===== src/rtl/ram_arbiter.sv =====
// Round-robin arbiter sharing the command-driven single-port RAM between two
// word-level requesters; expands each access into the RAM's two-command sequence.
module ram_arbiter #(
   parameter int ADDR_SIZE  = 8,
   parameter int RD_TIMEOUT = 4
) (
   input  logic                   clk,
   input  logic                   rst_n,
   input  logic                   req0,
   input  logic                   req1,
   input  logic                   we0,
   input  logic                   we1,
   input  logic [ADDR_SIZE-1:0]   addr0,
   input  logic [ADDR_SIZE-1:0]   addr1,
   input  logic [ADDR_SIZE-1:0]   wdata0,
   input  logic [ADDR_SIZE-1:0]   wdata1,
   output logic                   ack0,
   output logic                   ack1,
   output logic [ADDR_SIZE-1:0]   rdata,
   output logic                   err,
   output logic                   busy,
   output logic                   rx_valid,
   output logic [ADDR_SIZE+1:0]   din,
   input  logic [ADDR_SIZE-1:0]   dout,
   input  logic                   tx_valid
);

   typedef enum logic [2:0] {
      IDLE, WR_ADDR, WR_DATA, RD_ADDR, RD_DATA, RD_WAIT, DONE
   } state_t;

   localparam logic [3:0] TMO = 4'(RD_TIMEOUT);

   state_t                 state;
   logic                   last;
   logic                   gnt_id;
   logic [ADDR_SIZE-1:0]   addr_r;
   logic [ADDR_SIZE-1:0]   wdata_r;
   logic [3:0]             cnt;

   logic                   win;
   logic                   win_we;
   logic [ADDR_SIZE-1:0]   win_addr;
   logic [ADDR_SIZE-1:0]   win_wdata;

   // With both requesting, the one not served last wins; last resets to 1.
   always_comb begin
      win       = (req0 && req1) ? ~last : req1;
      win_we    = win ? we1 : we0;
      win_addr  = win ? addr1 : addr0;
      win_wdata = win ? wdata1 : wdata0;
   end

   // Outputs are loaded alongside the state they belong to, so every RAM port
   // comes straight from a flop.
   always_ff @(posedge clk) begin
      if (!rst_n) begin
         state    <= IDLE;
         last     <= 1'b1;
         gnt_id   <= 1'b0;
         addr_r   <= '0;
         wdata_r  <= '0;
         cnt      <= '0;
         rx_valid <= 1'b0;
         din      <= '0;
         ack0     <= 1'b0;
         ack1     <= 1'b0;
         rdata    <= '0;
         err      <= 1'b0;
         busy     <= 1'b0;
      end else begin
         case (state)
            IDLE: begin
               if (req0 || req1) begin
                  gnt_id   <= win;
                  addr_r   <= win_addr;
                  wdata_r  <= win_wdata;
                  busy     <= 1'b1;
                  rx_valid <= 1'b1;
                  if (win_we) begin
                     state <= WR_ADDR;
                     din   <= {2'b00, win_addr};
                  end else begin
                     state <= RD_ADDR;
                     din   <= {2'b10, win_addr};
                  end
               end
            end
            WR_ADDR: begin
               state <= WR_DATA;
               din   <= {2'b01, wdata_r};
            end
            WR_DATA: begin
               state    <= DONE;
               rx_valid <= 1'b0;
               din      <= '0;
               ack0     <= ~gnt_id;
               ack1     <= gnt_id;
               err      <= 1'b0;
            end
            RD_ADDR: begin
               state <= RD_DATA;
               din   <= {2'b11, {ADDR_SIZE{1'b0}}};
            end
            RD_DATA: begin
               state    <= RD_WAIT;
               rx_valid <= 1'b0;
               din      <= '0;
               cnt      <= '0;
            end
            RD_WAIT: begin
               if (!tx_valid) begin
                  cnt <= cnt + 4'd1;
               end
               if (tx_valid || (cnt + 4'd1) == TMO) begin
                  state <= DONE;
                  ack0  <= ~gnt_id;
                  ack1  <= gnt_id;
                  rdata <= tx_valid ? dout : '0;
                  err   <= ~tx_valid;
               end
            end
            DONE: begin
               state <= IDLE;
               ack0  <= 1'b0;
               ack1  <= 1'b0;
               err   <= 1'b0;
               busy  <= 1'b0;
               last  <= gnt_id;
            end
            default: state <= IDLE;
         endcase
      end
   end

endmodule


===== config.mk =====
export PLATFORM = ihp-sg13g2
export DESIGN_NAME = ram_arbiter
export DESIGN_NICKNAME = d
export VERILOG_FILES = /design/src/rtl/ram_arbiter.sv
export SDC_FILE = /design/constraint.sdc
export NUM_CORES = 1
export LEC_CHECK = 0
export CAP_MARGIN = 30
export CORE_UTILIZATION = 30
export CTS_CLUSTER_SIZE = 7
export DETAILED_ROUTE_END_ITERATION = 7
export DONT_BUFFER_PORTS = 1
export SETUP_SLACK_MARGIN = 0.05
export SLEW_MARGIN = 20
export SYNTH_ARGS = -nofsm -noshare
export SYNTH_HDL_FRONTEND = slang
export SYNTH_SLANG_ARGS = --single-unit

===== constraint.sdc =====
create_clock -name clk -period 1.3 [get_ports clk]
set_input_delay 0 -clock clk [delete_from_list [all_inputs] [get_ports clk]]
set_output_delay 0 -clock clk [all_outputs]
set_load 0.05 [all_outputs]

After elaboration in Yosys (flattened, before gate mapping)
Cells that the tools add are included.
{"block": "op_classes", "n_reduce_logical": 21, "n_addsub": 1, "n_bitwise": 3, "muxes": 23, "eq_ne": 10}
{"op": "10-bit one-hot mux with 4 select lines", "n": 1}
{"op": "8-bit two-way mux", "n": 3}
{"op": "10-bit two-way mux", "n": 2}
{"op": "3-bit one-hot mux with 6 select lines", "n": 1}
{"op": "2-bit AND reduction", "n": 9}
{"op": "3-bit equality test, second input constant", "n": 3}
{"op": "4-bit one-hot mux with 2 select lines", "n": 1}
{"op": "2-bit nonzero test", "n": 4}
{"op": "3-bit by 2-bit equality test with 1-bit output, second input constant", "n": 2}
{"op": "1-bit two-way mux", "n": 6}
{"op": "3-bit two-way mux", "n": 2}
{"op": "2-bit != test, second input constant", "n": 3}
{"op": "1-bit one-hot mux with 2 select lines", "n": 3}
{"op": "1-bit one-hot mux with 3 select lines", "n": 2}
{"op": "4-bit by 1-bit adder with 4-bit output, second input constant", "n": 1}
{"op": "4-bit by 3-bit equality test with 1-bit output, second input constant", "n": 1}
{"op": "4-bit two-way mux", "n": 1}
{"op": "4-bit nonzero test", "n": 1}
{"op": "2-bit OR reduction", "n": 2}
{"op": "3-bit by 1-bit equality test with 1-bit output, second input constant", "n": 1}
{"op": "3-bit zero test", "n": 1}
{"op": "1-bit NOT", "n": 3}
{"op": "3-bit nonzero test", "n": 1}
{"op": "1-bit logical OR", "n": 2}
{"op": "2 further kinds", "n": 2}
{"block": "word_totals", "regBits": 40, "output_inout_bits": 23, "wordCells": 70}

Depth between registers and ports, before layout
Gate-level depths: netlist (run 1).
{"block": "depth", "ltp_word": 6, "depth_mapped": 6}

Worst setup path before layout (run 1)
Ideal clock, no wire load.
{"block": "synth_path", "path_type": "reg-to-reg", "startpoint": "register state[0]", "endpoint": "register wdata_r[0]", "setup_time_ns": 0.138, "t_required_ns": 1.162, "setup_slack_ns": 0.313, "stages_incl_launch_ff": 6, "n_path_buf": 2, "arrival_time_ns": 0.848, "cell_sequence": "dfrbpq_1 -> buf_8 -> nor3_2 -> nand2_2 -> buf_4 -> a221oi_1"}
{"block": "synth_via", "elab_chain_cells": 2}
{"item": "start, declared", "line": "34", "source": "state_t state;"}
{"item": "start signal, assigned", "line": "58", "source": "state <= IDLE;"}
{"item": "start signal, assigned", "line": "81", "source": "state <= WR_ADDR;"}
{"item": "start signal, assigned", "line": "84", "source": "state <= RD_ADDR;"}
{"item": "3-bit zero test", "line": "72", "source": "case (state)"}
{"item": "2-bit AND reduction (no line)"}
{"item": "end signal, assigned", "line": "77", "source": "wdata_r <= win_wdata;"}
{"item": "end, declared", "line": "38", "source": "logic [ADDR_SIZE-1:0] wdata_r;"}
No other way between the ends.
A chain may end at the register's enable or synchronous reset.

Worst setup path after layout (run 1)
{"block": "layout_path", "startpoint": "register state[1]", "endpoint": "register din[1]"}
{"block": "layout_via", "elab_chain_cells": 4}
{"item": "3-bit equality test / 3-bit by 2-bit equality test with 1-bit output (equally long branches)", "line": "72"}
{"item": "2-bit OR reduction (no line)"}
{"item": "4-bit nonzero test (no line)"}
{"item": "2-bit AND reduction (no line)"}
{"item": "end signal, assigned", "line": "82", "source": "din <= {2'b00, win_addr};"}
{"item": "end signal, assigned", "line": "85", "source": "din <= {2'b10, win_addr};"}
{"item": "end signal, assigned", "line": "91", "source": "din <= {2'b01, wdata_r};"}
{"item": "end, declared", "line": "23", "source": "output logic [ADDR_SIZE+1:0] din,"}
Parallel ways exist; a longest one is shown, timed or not.

==> reports/summary.md, run 1 <==
The flow ran to the end, and the final reports show no timing, DRC or antenna violations. The relative slew slack was 0.844. For the worst setup path, the data required time is 1.39 ns.

TritonCTS built the clock tree. The peak supply drop is 0.00814 V, and the CTS buffer count is 9. The part of the power in combinational logic was 0.191. The max-slew violation count was 0. For the maximum buffer depth of the clock tree, the log shows 2. The endpoint identified for the worst register-to-register timing path is din[1]$_SDFFE_PN0P_.

From left edge to right edge, the die measures 153 µm. The clock share of power was 0.165; the post-layout total power was 3.19 mW. STA puts the critical path data arrival time at 1.24 ns. From bottom edge to top edge, the die measures 153 µm. The tools report the switching power summed over all nets as 0.811 mW. The tools report the terminating pin of the worst hold path as ack1$_SDFFE_PN0P_. The logs give 0 for the number of max-fanout violations in the final report and 837 for the count of fill cells added during filler insertion. The number of antenna diodes in the final layout is 0. The critical path launch point is state[1]$_SDFFE_PN0P_. In this run the most critical hold path is launched from tx_valid. Across the run, the number of max-cap violations was 0.

The wire length per cell after detailed routing works out to 25.3 µm. The tools report the root buffer cell as sg13g2_buf_4. The share of synthesized area occupied by flip-flops and latches came out at 0.472. The worst register-to-register path has a depth of 5. The logs give 14.8 mm for the wire length of the first global-routing pass and 40 for the number of clock sinks. Post-detailed-route via-to-cell ratio: 5.73. Leakage power figure: 524 nW. Counting tap cells, the placed design contains a total of 320 instances. The total number of H-tree levels was 3; the initial core utilization was 0.312. The cell count after synthesis came out at 276. The logs give 0.644 for the sequential power share and 4 for the iteration count of the initial detailed-routing pass.

The routed layout has 2161 vias. Total power density per cell area: 600 nW/µm². Clock latency on the worst-skew pair, taken at its later pin, is 0.23 ns. The launching element type of the critical path is a register. Setup repair after global routing left no endpoint under its margin. Of all nets on the critical path, the largest fanout is 8. The final weighted congestion in routability-driven placement came out at 0.514. The number of well taps came out at 0.

The run gives 0.401 as the share of the core filled with cells. Start-to-end type of the worst setup path: reg2reg. In this run, distinct cell masters in the synthesized netlist total 28.

The clock transition time at the flip-flop clock pins of the worst setup and hold paths is 0.04 ns, and the number of antenna violations at the first check in global routing is 0. The post-route fraction of the period consumed by the critical path is 0.881, and the I/O pin count is 70. DRC violation total after the first TritonRoute iteration: 93.

The count of nets left with antenna violations once routing finished came out at 0. Once layout is complete, the cells apart from fillers number 377. Along the worst hold path, the cell count comes to 3. Post-synthesis xor/xnor area fraction: 0.

The via count of the first global-routing pass came out at 2197. Dominant combinational cell family by area after synthesis: compound AO/OA/AOI/OAI gates. The final number of hold-violating endpoints was 0. The endpoint kind of the worst setup timing path was a register.

The residual overflow from global routing was 0. The cell area that synthesis handed to floorplanning was 4150 µm². The compound-gate portion of the synthesized area is 0.250, and the maximum number of pins on one net before global-route repair is 15. Between clock sinks in the finished design, the worst skew comes to 0.00382 ns.

After floorplanning, the core was sized to cover 13300 µm². Across all register-to-register paths, the minimum setup slack is 0.15 ns. The synthesized design contains 40 register bits. The logs give 9.53 mm for the sum of routed wire length over all layers and 0.0316 ns for the post-route worst hold slack. Most common cell after layout, fill and taps aside: sg13g2_a21oi_1.

For the overall routing resource usage, the log shows 0.0567. In the routed design, unresolved DRC markers number 0. The die covers 23300 µm². The simple logic cell fraction of the synthesized area is 0.172, and the average instance area after synthesis is 15.0 µm². The tools report the startpoint of the most critical register-to-register path as state[1]$_SDFFE_PN0P_.

The number of nets in the layout is 426. Once detailed placement completed, the half-perimeter wirelength came to 7.14 mm. For the total of warnings raised by yosys, the log shows 1. In the layout the commonest cells are 47 x sg13g2_a21oi_1, 46 x sg13g2_dlygate4sd3_1.

The min-delay analysis places its worst path in the category in2reg. Count of port buffers added during placement: 0. The internal power of the cells totals 2.38 mW.

The multiplexer share of the synthesized area works out to 0.0394. The fraction of final layout cells sized beyond drive strength 1 is 0.0318, and the final period demand of the worst path is 1.15 ns. Timing-limited maximum frequency: 873 MHz. The number of post-CTS setup repair buffers was 0; the area added between synthesis and finish was 28.3%. The fraction of power spent switching nets is 0.254, and the total setup violations reported at the end of the flow is 0. In the final timing run, aggregate negative setup slack is 0 ns. After floorplanning, the core was divided into 30 placement rows.

Slew at the pin closest to its max-slew limit: 0.391 ns.
==> critical path, cell delays in order (launching register included) <==
cell	delay [ns]
sg13g2_dfrbpq_1	0.23
sg13g2_nor3_2	0.24
sg13g2_buf_1	0.21
sg13g2_nand2_1	0.09
sg13g2_mux2_1	0.13
sg13g2_a21oi_1	0.10
==> per-stage QoR <==
| step | instance area, µm² | setup WS (ns) |
|---|---|---|
| 2_1_floorplan | 4430 | 0.313 |
| 3_3_place_gp | 4430 | 0.241 |
| 3_5_place_dp | 4430 | 0.197 |
| 4_1_cts | 5310 | 0.175 |
| 5_1_grt | 5320 | 0.0700 |
| 6_report | 5320 | 0.155 |
==> registers in the layout, indices dropped and copies added, names as in the netlist <==
name and count:
wdata_r 8, ack0 1, state 3, din 10
cnt 4, ack1 1, gnt_id 1, rdata 8
busy 1, rx_valid 1, err 1, last 1
==> power by group through the flow <==
stage | sequential (mW) | clock [mW] | combinational (mW)
6_report | 2.05 | 0.526 | 0.611
5_1_grt | 2.07 | 0.602 | 0.684
4_1_cts | 2.06 | 0.557 | 0.603
3_5_place_dp | 2.08 | 0 | 0.506
3_3_place_gp | 2.07 | 0 | 0.493
2_1_floorplan | 2.05 | 0 | 0.425
==> worst max-delay path by stage <==
stage,cells after the start,end
after detailed placement,5,din[3]$_SDFFE_PN0P_
after global placement,5,rdata[3]$_SDFFE_PN0P_
after floorplan,5,wdata_r[0]$_SDFFE_PN0P_
after CTS,5,din[3]$_SDFFE_PN0P_
after global routing,5,din[1]$_SDFFE_PN0P_
final,5,din[1]$_SDFFE_PN0P_
==> cell usage after synthesis <==
cell type / instances / area share
sg13g2_buf_8: 2 / 0.011
sg13g2_buf_2: 1 / 0.0022
sg13g2_and4_1: 1 / 0.0035
sg13g2_nor3_1: 8 / 0.017
sg13g2_buf_4: 1 / 0.0035
sg13g2_a22oi_1: 4 / 0.010
sg13g2_a21o_1: 8 / 0.024
sg13g2_nand2_1: 40 / 0.070
sg13g2_nor3_2: 1 / 0.0039
sg13g2_a21oi_1: 47 / 0.10
sg13g2_o21ai_1: 40 / 0.087
sg13g2_nand2b_1: 6 / 0.013
sg13g2_and3_1: 2 / 0.0061
sg13g2_dfrbpq_1: 40 / 0.47
sg13g2_tiehi: 1 / 0.0017
sg13g2_nor2_1: 11 / 0.019
sg13g2_nor2_2: 1 / 0.0026
sg13g2_or2_1: 2 / 0.0044
sg13g2_nand3b_1: 2 / 0.0061
sg13g2_mux2_1: 9 / 0.039
sg13g2_nand2_2: 1 / 0.0026
sg13g2_and2_1: 5 / 0.011
sg13g2_nor2b_1: 3 / 0.0066
sg13g2_or4_1: 1 / 0.0035
sg13g2_nand3_1: 1 / 0.0022
sg13g2_a221oi_1: 7 / 0.024
sg13g2_inv_1: 15 / 0.020
sg13g2_buf_1: 16 / 0.028
==> repair_timing <==
action | 4_1_cts | 5_1_grt
gates resized for setup | 0 | 0
endpoints found under the hold margin | 35 | 0
hold buffers | 46 | 0
endpoints found under the setup margin | 0 | 0
==> area by class of cell <==
type                            instances  area [µm²]  area share
Sequential cell                        40        1960       0.368
Multi-Input combinational cell        200        1910       0.360
Timing Repair Buffer                   73         947       0.178
Tie cell                               40         290      0.0545
Clock buffer                            9         131      0.0245
Inverter                               15        81.6      0.0153
==> layer usage <==
metal / wire length [µm] / global-route usage / vias to the layer above
Metal1: - / - / 1158
Metal2: 5050 / 0.139 / 971
Metal3: 4330 / 0.0932 / 32
Metal4: 150 / 0 / 0
Metal5: 0 / 0 / -
==> kinds of logic (layout without fill, tap and decap cells) <==
logic type / Yosys count / after routing
buffers and inverters: 35 / 97
AO/OA/AOI/OAI: 106 / 106
AND/OR/NAND/NOR: 85 / 85
other: 1 / 40
flip-flops: 40 / 40
multiplexers: 9 / 9
Note: power is estimated with default switching activity, not from simulation.
==> run 2: changes to the inputs <==
--- a/config.mk
+++ b/config.mk
@@ -10,7 +10,7 @@
 export CTS_CLUSTER_SIZE = 7
 export DETAILED_ROUTE_END_ITERATION = 7
 export DONT_BUFFER_PORTS = 1
-export SETUP_SLACK_MARGIN = 0.05
+export SETUP_SLACK_MARGIN = 0.3
 export SLEW_MARGIN = 20
 export SYNTH_ARGS = -nofsm -noshare
 export SYNTH_HDL_FRONTEND = slang
==> run 2 against run 1 <==
The run now ends with max-fanout violations unresolved. Critical path depth unchanged. Design area up 6.3%. Sequential share of layout area down 2.1 points. Via count up 3.8%. Wire length up 5.4%. Setup slack better by 0.15 ns. Largest cell class is now multi-input combinational cells. Largest power group unchanged.
==> reports/summary.md, run 2 (synthesis results as in run 1) <==
The flow ran to the end, but the final reports show violations. The checks that failed: max-fanout violations. The post-layout total power came out at 3.33 mW (was 3.19 mW).

TritonCTS built the clock tree. The area added between synthesis and finish works out to 36.3% (was 28.3%). The number of well taps is 0 (unchanged), and the overall routing resource usage is 0.0555 (was 0.0567).

Part of the power in combinational logic: 0.221 (was 0.191). The Metal3 routing resource usage after global routing is 0.0899 (was 0.0932). The logs give 1980 µm² (was 1910 µm²) for the area of the multi-input gates and 0.33 ns (was 0.15 ns) for the minimum setup slack among reg-to-reg paths. The final period demand of the worst path is 1.00 ns (was 1.15 ns). The number of antenna violations at the first check in global routing was 0 (unchanged).

The worst-case clock skew came out at 0.00343 ns (was 0.00382 ns). The start-to-end type of the worst setup path is in2reg (was reg2reg). The tools report the peak supply drop as 0.00446 V (was 0.00814 V).

The count of vias placed by the detailed router is 2244 (was 2161), and the overall die height is 153 µm (unchanged). The max-slew violation count was 0 (unchanged); the post-route fraction of the period consumed by the critical path was 0.769 (was 0.881). The wire length of the first global-routing pass is 14.4 mm (was 14.8 mm).

The switching power summed over all nets was 0.854 mW (was 0.811 mW). The tools report the worst slack at placement as 0.197 ns (unchanged). The layer carrying the most global-route usage is Metal2 (unchanged). For the number of core rows, the log shows 30 (unchanged). The cell type of the slowest stage on the worst timing path is sg13g2_dlygate4sd3_1 (was sg13g2_nor3_2). The overall die area was 23300 µm² (unchanged).

For the count of fill cells added during filler insertion, the log shows 835 (was 837). Final number of hold-violating endpoints: 0 (unchanged). The run gives 10.0 mm (was 9.53 mm) as the sum of routed wire length over all layers. The kind of cell adding the most delay to the critical path was buffers and inverters (was simple AND/OR/NAND/NOR gates). Number of nets in the layout: 440 (was 426). The launching element type of the critical path was a primary input (was a register). For the number of max-capacitance violations reported, the log shows 0 (unchanged). The peak fanout along the critical path came out at 13 (was 8). The number of flip-flops in the largest register came out at 10 (unchanged). The root buffer cell was sg13g2_buf_4 (unchanged). The critical path data arrival time was 1.11 ns (was 1.24 ns); the total power density per cell area was 589 nW/µm² (was 600 nW/µm²).

The fraction of final layout cells sized beyond drive strength 1 is 0.128 (was 0.0318). The count of buffer and inverter cells on the critical path was 1 (unchanged). Most used cells in the layout excluding fill and tap cells: 48 x sg13g2_dlygate4sd3_1, 41 x sg13g2_a21oi_1, 40 x sg13g2_o21ai_1, 40 x sg13g2_tiehi, 38 x sg13g2_nand2_1 (was 47 x sg13g2_a21oi_1, 46 x sg13g2_dlygate4sd3_1). The total number of H-tree levels was 3 (unchanged); the sequential power share was 0.618 (was 0.644).

Path type of the worst min-delay path: in2reg (unchanged). Clock transition time at the flip-flop clock pins of the worst setup and hold paths: 0.04 ns (about the same). The run gives 0 (unchanged) as the residual DRC count. The wire length per cell after detailed routing is 25.7 µm (was 25.3 µm). The largest register by flop count is din (unchanged). The instance count after placement with tap cells included was 320 (unchanged); the final setup slack of the worst path was 0.300 ns (was 0.155 ns). The relative slew slack was 0.871 (was 0.844); the final cell area excluding filler cells was 5660 µm² (was 5320 µm²). The post-detailed-route via-to-cell ratio is 5.74 (was 5.73). Number of clock sinks: 40 (unchanged).

The I/O pin count was 70 (unchanged). Cells along the critical path: dlygate4sd3_1 -> nand2b_1 -> nor3_1 -> a22oi_1 -> o21ai_1 (was nor3_2 -> buf_1 -> nand2_1 -> mux2_1 -> a21oi_1). The accumulated negative setup slack was 0 ns (unchanged); the core outline area was 13300 µm² (unchanged).

The run gives 0.426 (was 0.401) as the share of the core filled with cells. The clock latency on the worst-skew pair was 0.24 ns (was 0.23 ns). The slew at the pin closest to its max-slew limit is 0.325 ns (was 0.391 ns), and the maximum buffer depth of the clock tree is 2 (unchanged). The fraction of power spent switching nets was 0.256 (was 0.254); the total setup violations reported at the end of the flow was 0 (unchanged).

The most common cell after layout, fill and taps aside is sg13g2_dlygate4sd3_1 (was sg13g2_a21oi_1). The logs give 1000 MHz (was 873 MHz) for the timing-limited maximum frequency and 0.161 (was 0.165) for the clock share of power. The run gives 0.138 (was 0.139) as the global routing Metal2 resource utilization.

The via count of the first global-routing pass is 2125 (was 2197), and the post-route worst hold slack is 0.0244 ns (was 0.0316 ns). Endpoint kind of the worst setup timing path: a register (unchanged). The number of max-fanout violations in the final report is 1 (was 0), and the initial core utilization is 0.312 (unchanged). Maximum number of pins on one net before global-route repair: 15 (unchanged). The logs give 0 (unchanged) for the residual overflow from global routing and 4430 µm² (unchanged) for the standard cell area after detailed placement.

Setup repair after global routing could not meet its margin everywhere. The die extent in x came out at 153 µm (unchanged). The global routing usage on Metal4 was 0 (unchanged); the largest incremental delay on the critical path was 0.57 ns (was 0.24 ns).

The logs give 1.41 ns (was 1.39 ns) for the data required time of the critical path and 130 (was 93) for the DRC violation total after the first TritonRoute iteration. The run gives 7.14 mm (unchanged) as the HPWL reported at the end of detailed placement. The tools report the remaining number of nets flagged by the antenna check after routing as 0 (unchanged). The tools report the register area as 1970 µm² (was 1960 µm²). Iteration count of the initial detailed-routing pass: 4 (unchanged). The leakage power figure was 506 nW (was 524 nW); the final weighted congestion in routability-driven placement was 0.514 (unchanged). The number of inserted diodes was 0 (unchanged).

The tools report the internal power as 2.48 mW (was 2.38 mW). The CTS buffer count is 9 (unchanged), and the count of port buffers added during placement is 0 (unchanged). Top Registers: din: 10 flops, rdata: 8 flops, wdata_r: 8 flops (unchanged). Non-filler instance count after layout: 391 (was 377).
[run 2: area by class of cell]
cell class              count  area share
multi-input cells         200       0.350
tie cells                  40      0.0513
flip-flops and latches     40       0.347
inverters                  15      0.0148
clock buffers               9      0.0231
repair buffers             87       0.214
[run 2: worst register-to-register path: stages, from the launching register on]
cell and delay [ns]:
sg13g2_dfrbpq_2 0.22, sg13g2_nand3b_1 0.17, sg13g2_buf_1 0.11, sg13g2_nor2_2 0.09, sg13g2_buf_8 0.10, sg13g2_nand2_1 0.07, sg13g2_a21oi_1 0.08
[run 2: final timing paths]
kind,end,start,depth (start not counted)
setup reg to reg,rdata[2]$_SDFFE_PN0P_,state[1]$_SDFFE_PN0P_,6
hold reg to reg,wdata_r[7]$_SDFFE_PN0P_,wdata_r[7]$_SDFFE_PN0P_,2
hold / removal,din[9]$_SDFFE_PN0P_,req1,4
setup / recovery,ack0$_SDFFE_PN0P_,rst_n,5
[run 2: layer usage]
metal | part of all wire | up-vias | wire [µm]
Metal5 | 0 | - | 0
Metal4 | 0.019 | 0 | 192
Metal3 | 0.45 | 40 | 4480
Metal2 | 0.54 | 1022 | 5380
Metal1 | - | 1182 | -
[run 2: power by group through the flow]
| stage | Clock, mW | Combinational [mW] | Sequential (mW) |
|---|---|---|---|
| detailed placement | 0 | 0.506 | 2.08 |
| global placement | 0 | 0.493 | 2.07 |
| global route | 0.603 | 0.812 | 2.07 |
| finish | 0.535 | 0.737 | 2.06 |
| CTS | 0.557 | 0.583 | 2.06 |
| floorplan | 0 | 0.425 | 2.05 |
[run 2: what timing repair did]
action,in CTS,in global routing
pin swaps,2,13
endpoints found under the setup margin,30,29
hold buffers,25,23
resized for setup,17,32
endpoints found under the hold margin,35,16
setup buffers,4,10
==> run 3: changes to the inputs <==
==> constraint.sdc (replaced) <==
create_clock -name clk -period 1 [get_ports clk]
set_input_delay 0 -clock clk [delete_from_list [all_inputs] [get_ports clk]]
set_output_delay 0 -clock clk [all_outputs]
set_load 0.05 [all_outputs]
==> run 3 against run 2 <==
The flow now finishes without violations. Die area did not move. Largest power group unchanged. Critical endpoint is now wdata_r[2]$_SDFFE_PN0P_. Wire length rose by 7.7%. Non-clock buffer count rose by 48. Sequential share of layout area fell by 4.0 points. Core utilization rose by 5.6 points. Clock power rose by 44%. First-iteration DRC count fell by 18%. Global-route usage rose by 0.59 points. Cell count rose by 14%. Register-to-register slack got worse by 0.30 ns.
==> reports/summary.md, run 3 (synthesis results as in run 1) <==
The most common cell after layout, fill and taps aside is sg13g2_buf_1 (was sg13g2_dlygate4sd3_1). The tools report the Metal2 wire length as 5.83 mm (was 5.38 mm). The run gives 0.03 ns (was 0.33 ns) as the minimum setup slack among reg-to-reg paths. The number of inserted diodes is 0 (unchanged), and the residual DRC count is 0 (unchanged).

The cell type of the slowest stage on the worst timing path is sg13g2_dfrbpq_2 (was sg13g2_dlygate4sd3_1). Critical path data arrival time: 1.05 ns (was 1.11 ns). The largest register by flop count was din (unchanged). The logs give 0.511 (was 0.514) for the final weighted congestion in routability-driven placement and 4780 µm² (was 4430 µm²) for the standard cell area after detailed placement.

The tools report the leakage power figure as 476 nW (was 506 nW). The total number of H-tree levels is 3 (unchanged). The total setup violations reported at the end of the flow came out at 0 (unchanged). The run gives 4 (unchanged) as the iteration count of the initial detailed-routing pass.

The instance count after placement with tap cells included came out at 353 (was 320). Top Registers: din: 10 flops, rdata: 8 flops, wdata_r: 8 flops (unchanged). The tools report the sum of routed wire length over all layers as 10.8 mm (was 10.0 mm). Number of nets in the layout: 488 (was 440). TritonCTS built the clock tree. The slew at the pin closest to its max-slew limit came out at 0.234 ns (was 0.325 ns). The capture point of the worst reg-to-reg path was wdata_r[2]$_SDFFE_PN0P_ (was rdata[2]$_SDFFE_PN0P_). The max-slew violation count is 0 (unchanged). Root buffer cell: sg13g2_buf_4 (unchanged).

The timing-limited maximum frequency was 1030 MHz; the overall die height was 153 µm (unchanged). The kind of cell adding the most delay to the critical path is simple AND/OR/NAND/NOR gates (was buffers and inverters). The logic depth of the worst setup path including buffers was 5 (unchanged). The overall routing resource usage came out at 0.0613 (was 0.0555). The worst-case clock skew is 0.00284 ns (was 0.00343 ns), and the total power density per cell area is 727 nW/µm² (was 589 nW/µm²).

The worst slack at placement was -0.0417 ns (was 0.197 ns); the final cell area excluding filler cells was 6410 µm² (was 5660 µm²). The total Metal4 wirelength after detailed routing was 311 µm (was 192 µm). Number of flip-flops in the largest register: 10 (unchanged).

The run finished with clean final reports. Post-detailed-route via-to-cell ratio: 5.50 (was 5.74). Setup repair after global routing could not meet its margin everywhere. The maximum buffer depth of the clock tree is 2 (unchanged), and the number of instances on the worst hold path is 4 (unchanged). Remaining number of nets flagged by the antenna check after routing: 0 (unchanged). The tools report the number of core rows as 30 (unchanged). Startpoint of the most critical register-to-register path: state[1]$_SDFFE_PN0P_ (unchanged). The logs give 70 (unchanged) for the I/O pin count and 0.907 (was 0.871) for the relative slew slack.

The tools report the number of antenna violations at the first check in global routing as 0 (unchanged). The run gives 9 (unchanged) as the CTS buffer count. Endpoint kind of the worst setup timing path: a register (unchanged).

The start-to-end type of the worst setup path is reg2reg (was in2reg). The highest layer used for signal routing was Metal5 (was Metal4). Most used cells in the layout excluding fill and tap cells: 60 x sg13g2_buf_1, 46 x sg13g2_dlygate4sd3_1, 40 x sg13g2_o21ai_1, 40 x sg13g2_tiehi, 35 x sg13g2_dfrbpq_1 (was 48 x sg13g2_dlygate4sd3_1, 41 x sg13g2_a21oi_1, 40 x sg13g2_o21ai_1, 40 x sg13g2_tiehi, 38 x sg13g2_nand2_1). The tools report the terminating pin of the worst hold path as cnt[2]$_SDFFE_PN0P_ (was din[9]$_SDFFE_PN0P_).

The share of the core filled with cells is 0.482 (was 0.426). Path type of the worst min-delay path: in2reg (unchanged). The data required time of the critical path is 1.08 ns (was 1.41 ns), and the area added between synthesis and finish is 54.4% (was 36.3%). The tools report the residual overflow from global routing as 0 (unchanged).

Overall die area: 23300 µm² (unchanged). The initial core utilization is 0.312 (unchanged), and the total length of routed Metal3 wires is 4.65 mm (was 4.48 mm). The worst path needs 0.969 ns of the cycle, external delays included.

The peak supply drop came out at 0.0152 V (was 0.00446 V). The fraction of final layout cells sized beyond drive strength 1 came out at 0.252 (was 0.128). The count of port buffers added during placement works out to 0 (unchanged).

The final setup slack of the worst path was 0.0315 ns (was 0.300 ns); the HPWL reported at the end of detailed placement was 7.28 mm (was 7.14 mm). Launching element type of the critical path: a register (was a primary input). The logs give 2482 (was 2125) for the via count of the first global-routing pass and 0.23 ns (was 0.24 ns) for the clock latency on the worst-skew pair. Cells along the critical path: nor3_2 -> buf_2 -> nand2_2 -> buf_8 -> a221oi_1 (was dlygate4sd3_1 -> nand2b_1 -> nor3_1 -> a22oi_1 -> o21ai_1). The peak fanout along the critical path works out to 8 (was 13). The count of fill cells added during filler insertion is 778 (was 835). The run gives 0 (unchanged) as the final number of hold-violating endpoints.

The run gives 2442 (was 2244) as the count of vias placed by the detailed router. The number of well taps is 0 (unchanged), and the die extent in x is 153 µm (unchanged). The largest incremental delay on the critical path is 0.21 ns (was 0.57 ns), and the core outline area is 13300 µm² (unchanged).

The origin of the worst min-delay path is tx_valid (was req1). The number of cells traversed by the worst register-to-register path was 5 (was 6). The tools report the maximum number of pins on one net before global-route repair as 14 (was 15). The count of buffer and inverter cells on the critical path was 2 (was 1); the post-route fraction of the period consumed by the critical path was 0.969. The number of clock sinks was 40 (unchanged). Clock transition time at the flip-flop clock pins of the worst setup and hold paths: 0.04 ns (about the same). The number of max-fanout violations in the final report is 0 (was 1). The run gives 0 (unchanged) as the number of max-capacitance violations reported.

The non-filler instance count after layout came out at 444 (was 391). The run gives 4.66 mW (was 3.33 mW) as the post-layout total power. The wire length of the first global-routing pass is 16.1 mm (was 14.4 mm). The run gives 107 (was 130) as the DRC violation total after the first TritonRoute iteration. The wire length per cell after detailed routing is 24.4 µm (was 25.7 µm).
==> run 3: worst max path at each step <==
stage                                         end  slack, ns                  start
after floorplan           wdata_r[7]$_SDFFE_PN0P_       0.01  state[0]$_SDFFE_PN0P_
after global placement          last$_SDFFE_PN1P_     -0.005  state[0]$_SDFFE_PN0P_
after detailed placement        last$_SDFFE_PN1P_      -0.04  state[0]$_SDFFE_PN0P_
after CTS                   rdata[7]$_SDFFE_PN0P_       0.05  state[0]$_SDFFE_PN0P_
after global routing          din[5]$_SDFFE_PN0P_      -0.03  state[1]$_SDFFE_PN0P_
final                     wdata_r[2]$_SDFFE_PN0P_       0.03  state[1]$_SDFFE_PN0P_
==> run 3: worst reg2reg max path, delay by kind of cell (launching register included) <==
family | cells | stage delay [ns]
AO/OA/AOI/OAI | 1 | 0.14
buffers and inverters | 2 | 0.23
flip-flops | 1 | 0.21
AND/OR/NAND/NOR | 2 | 0.23
==> run 3: where the power goes <==
group / internal [mW] / total, mW / switching [mW]
combinational: 0.634 / 1.40 / 0.767
clock: 0.386 / 0.771 / 0.384
sequential: 2.41 / 2.48 / 0.0686
==> run 3: stage by stage <==
step	setup TNS (ns)	hold slack, ns
floorplan	0	0.0871
global placement	-0.00495	0.0798
detailed placement	-0.107	0.0895
CTS	0	0.00656
global route	-0.0852	0.0174
finish	0	0.0291
==> run 3: final cells by class <==
class | count | area [µm²] | area share
clock buffer | 14 | 167 | 0.0261
inverter | 15 | 87.1 | 0.0136
multi-input combinational | 200 | 2200 | 0.343
sequential | 40 | 1970 | 0.307
tie | 40 | 290 | 0.0453
timing repair buffer | 135 | 1700 | 0.265
==> run 3: metal layers <==
layer | track usage | vias to the layer above
Metal5 | 0 | -
Metal4 | 0.00118 | 4
Metal3 | 0.0962 | 58
Metal2 | 0.155 | 1094
Metal1 | - | 1286
==> run 3: repair_timing <==
action,4_1_cts,5_1_grt
hold buffers,46,0
gates resized for setup,58,31
cloned,0,0
pin swaps,25,7
setup buffers,25,4
hold endpoints to repair,35,0
endpoints found under the setup margin,40,44
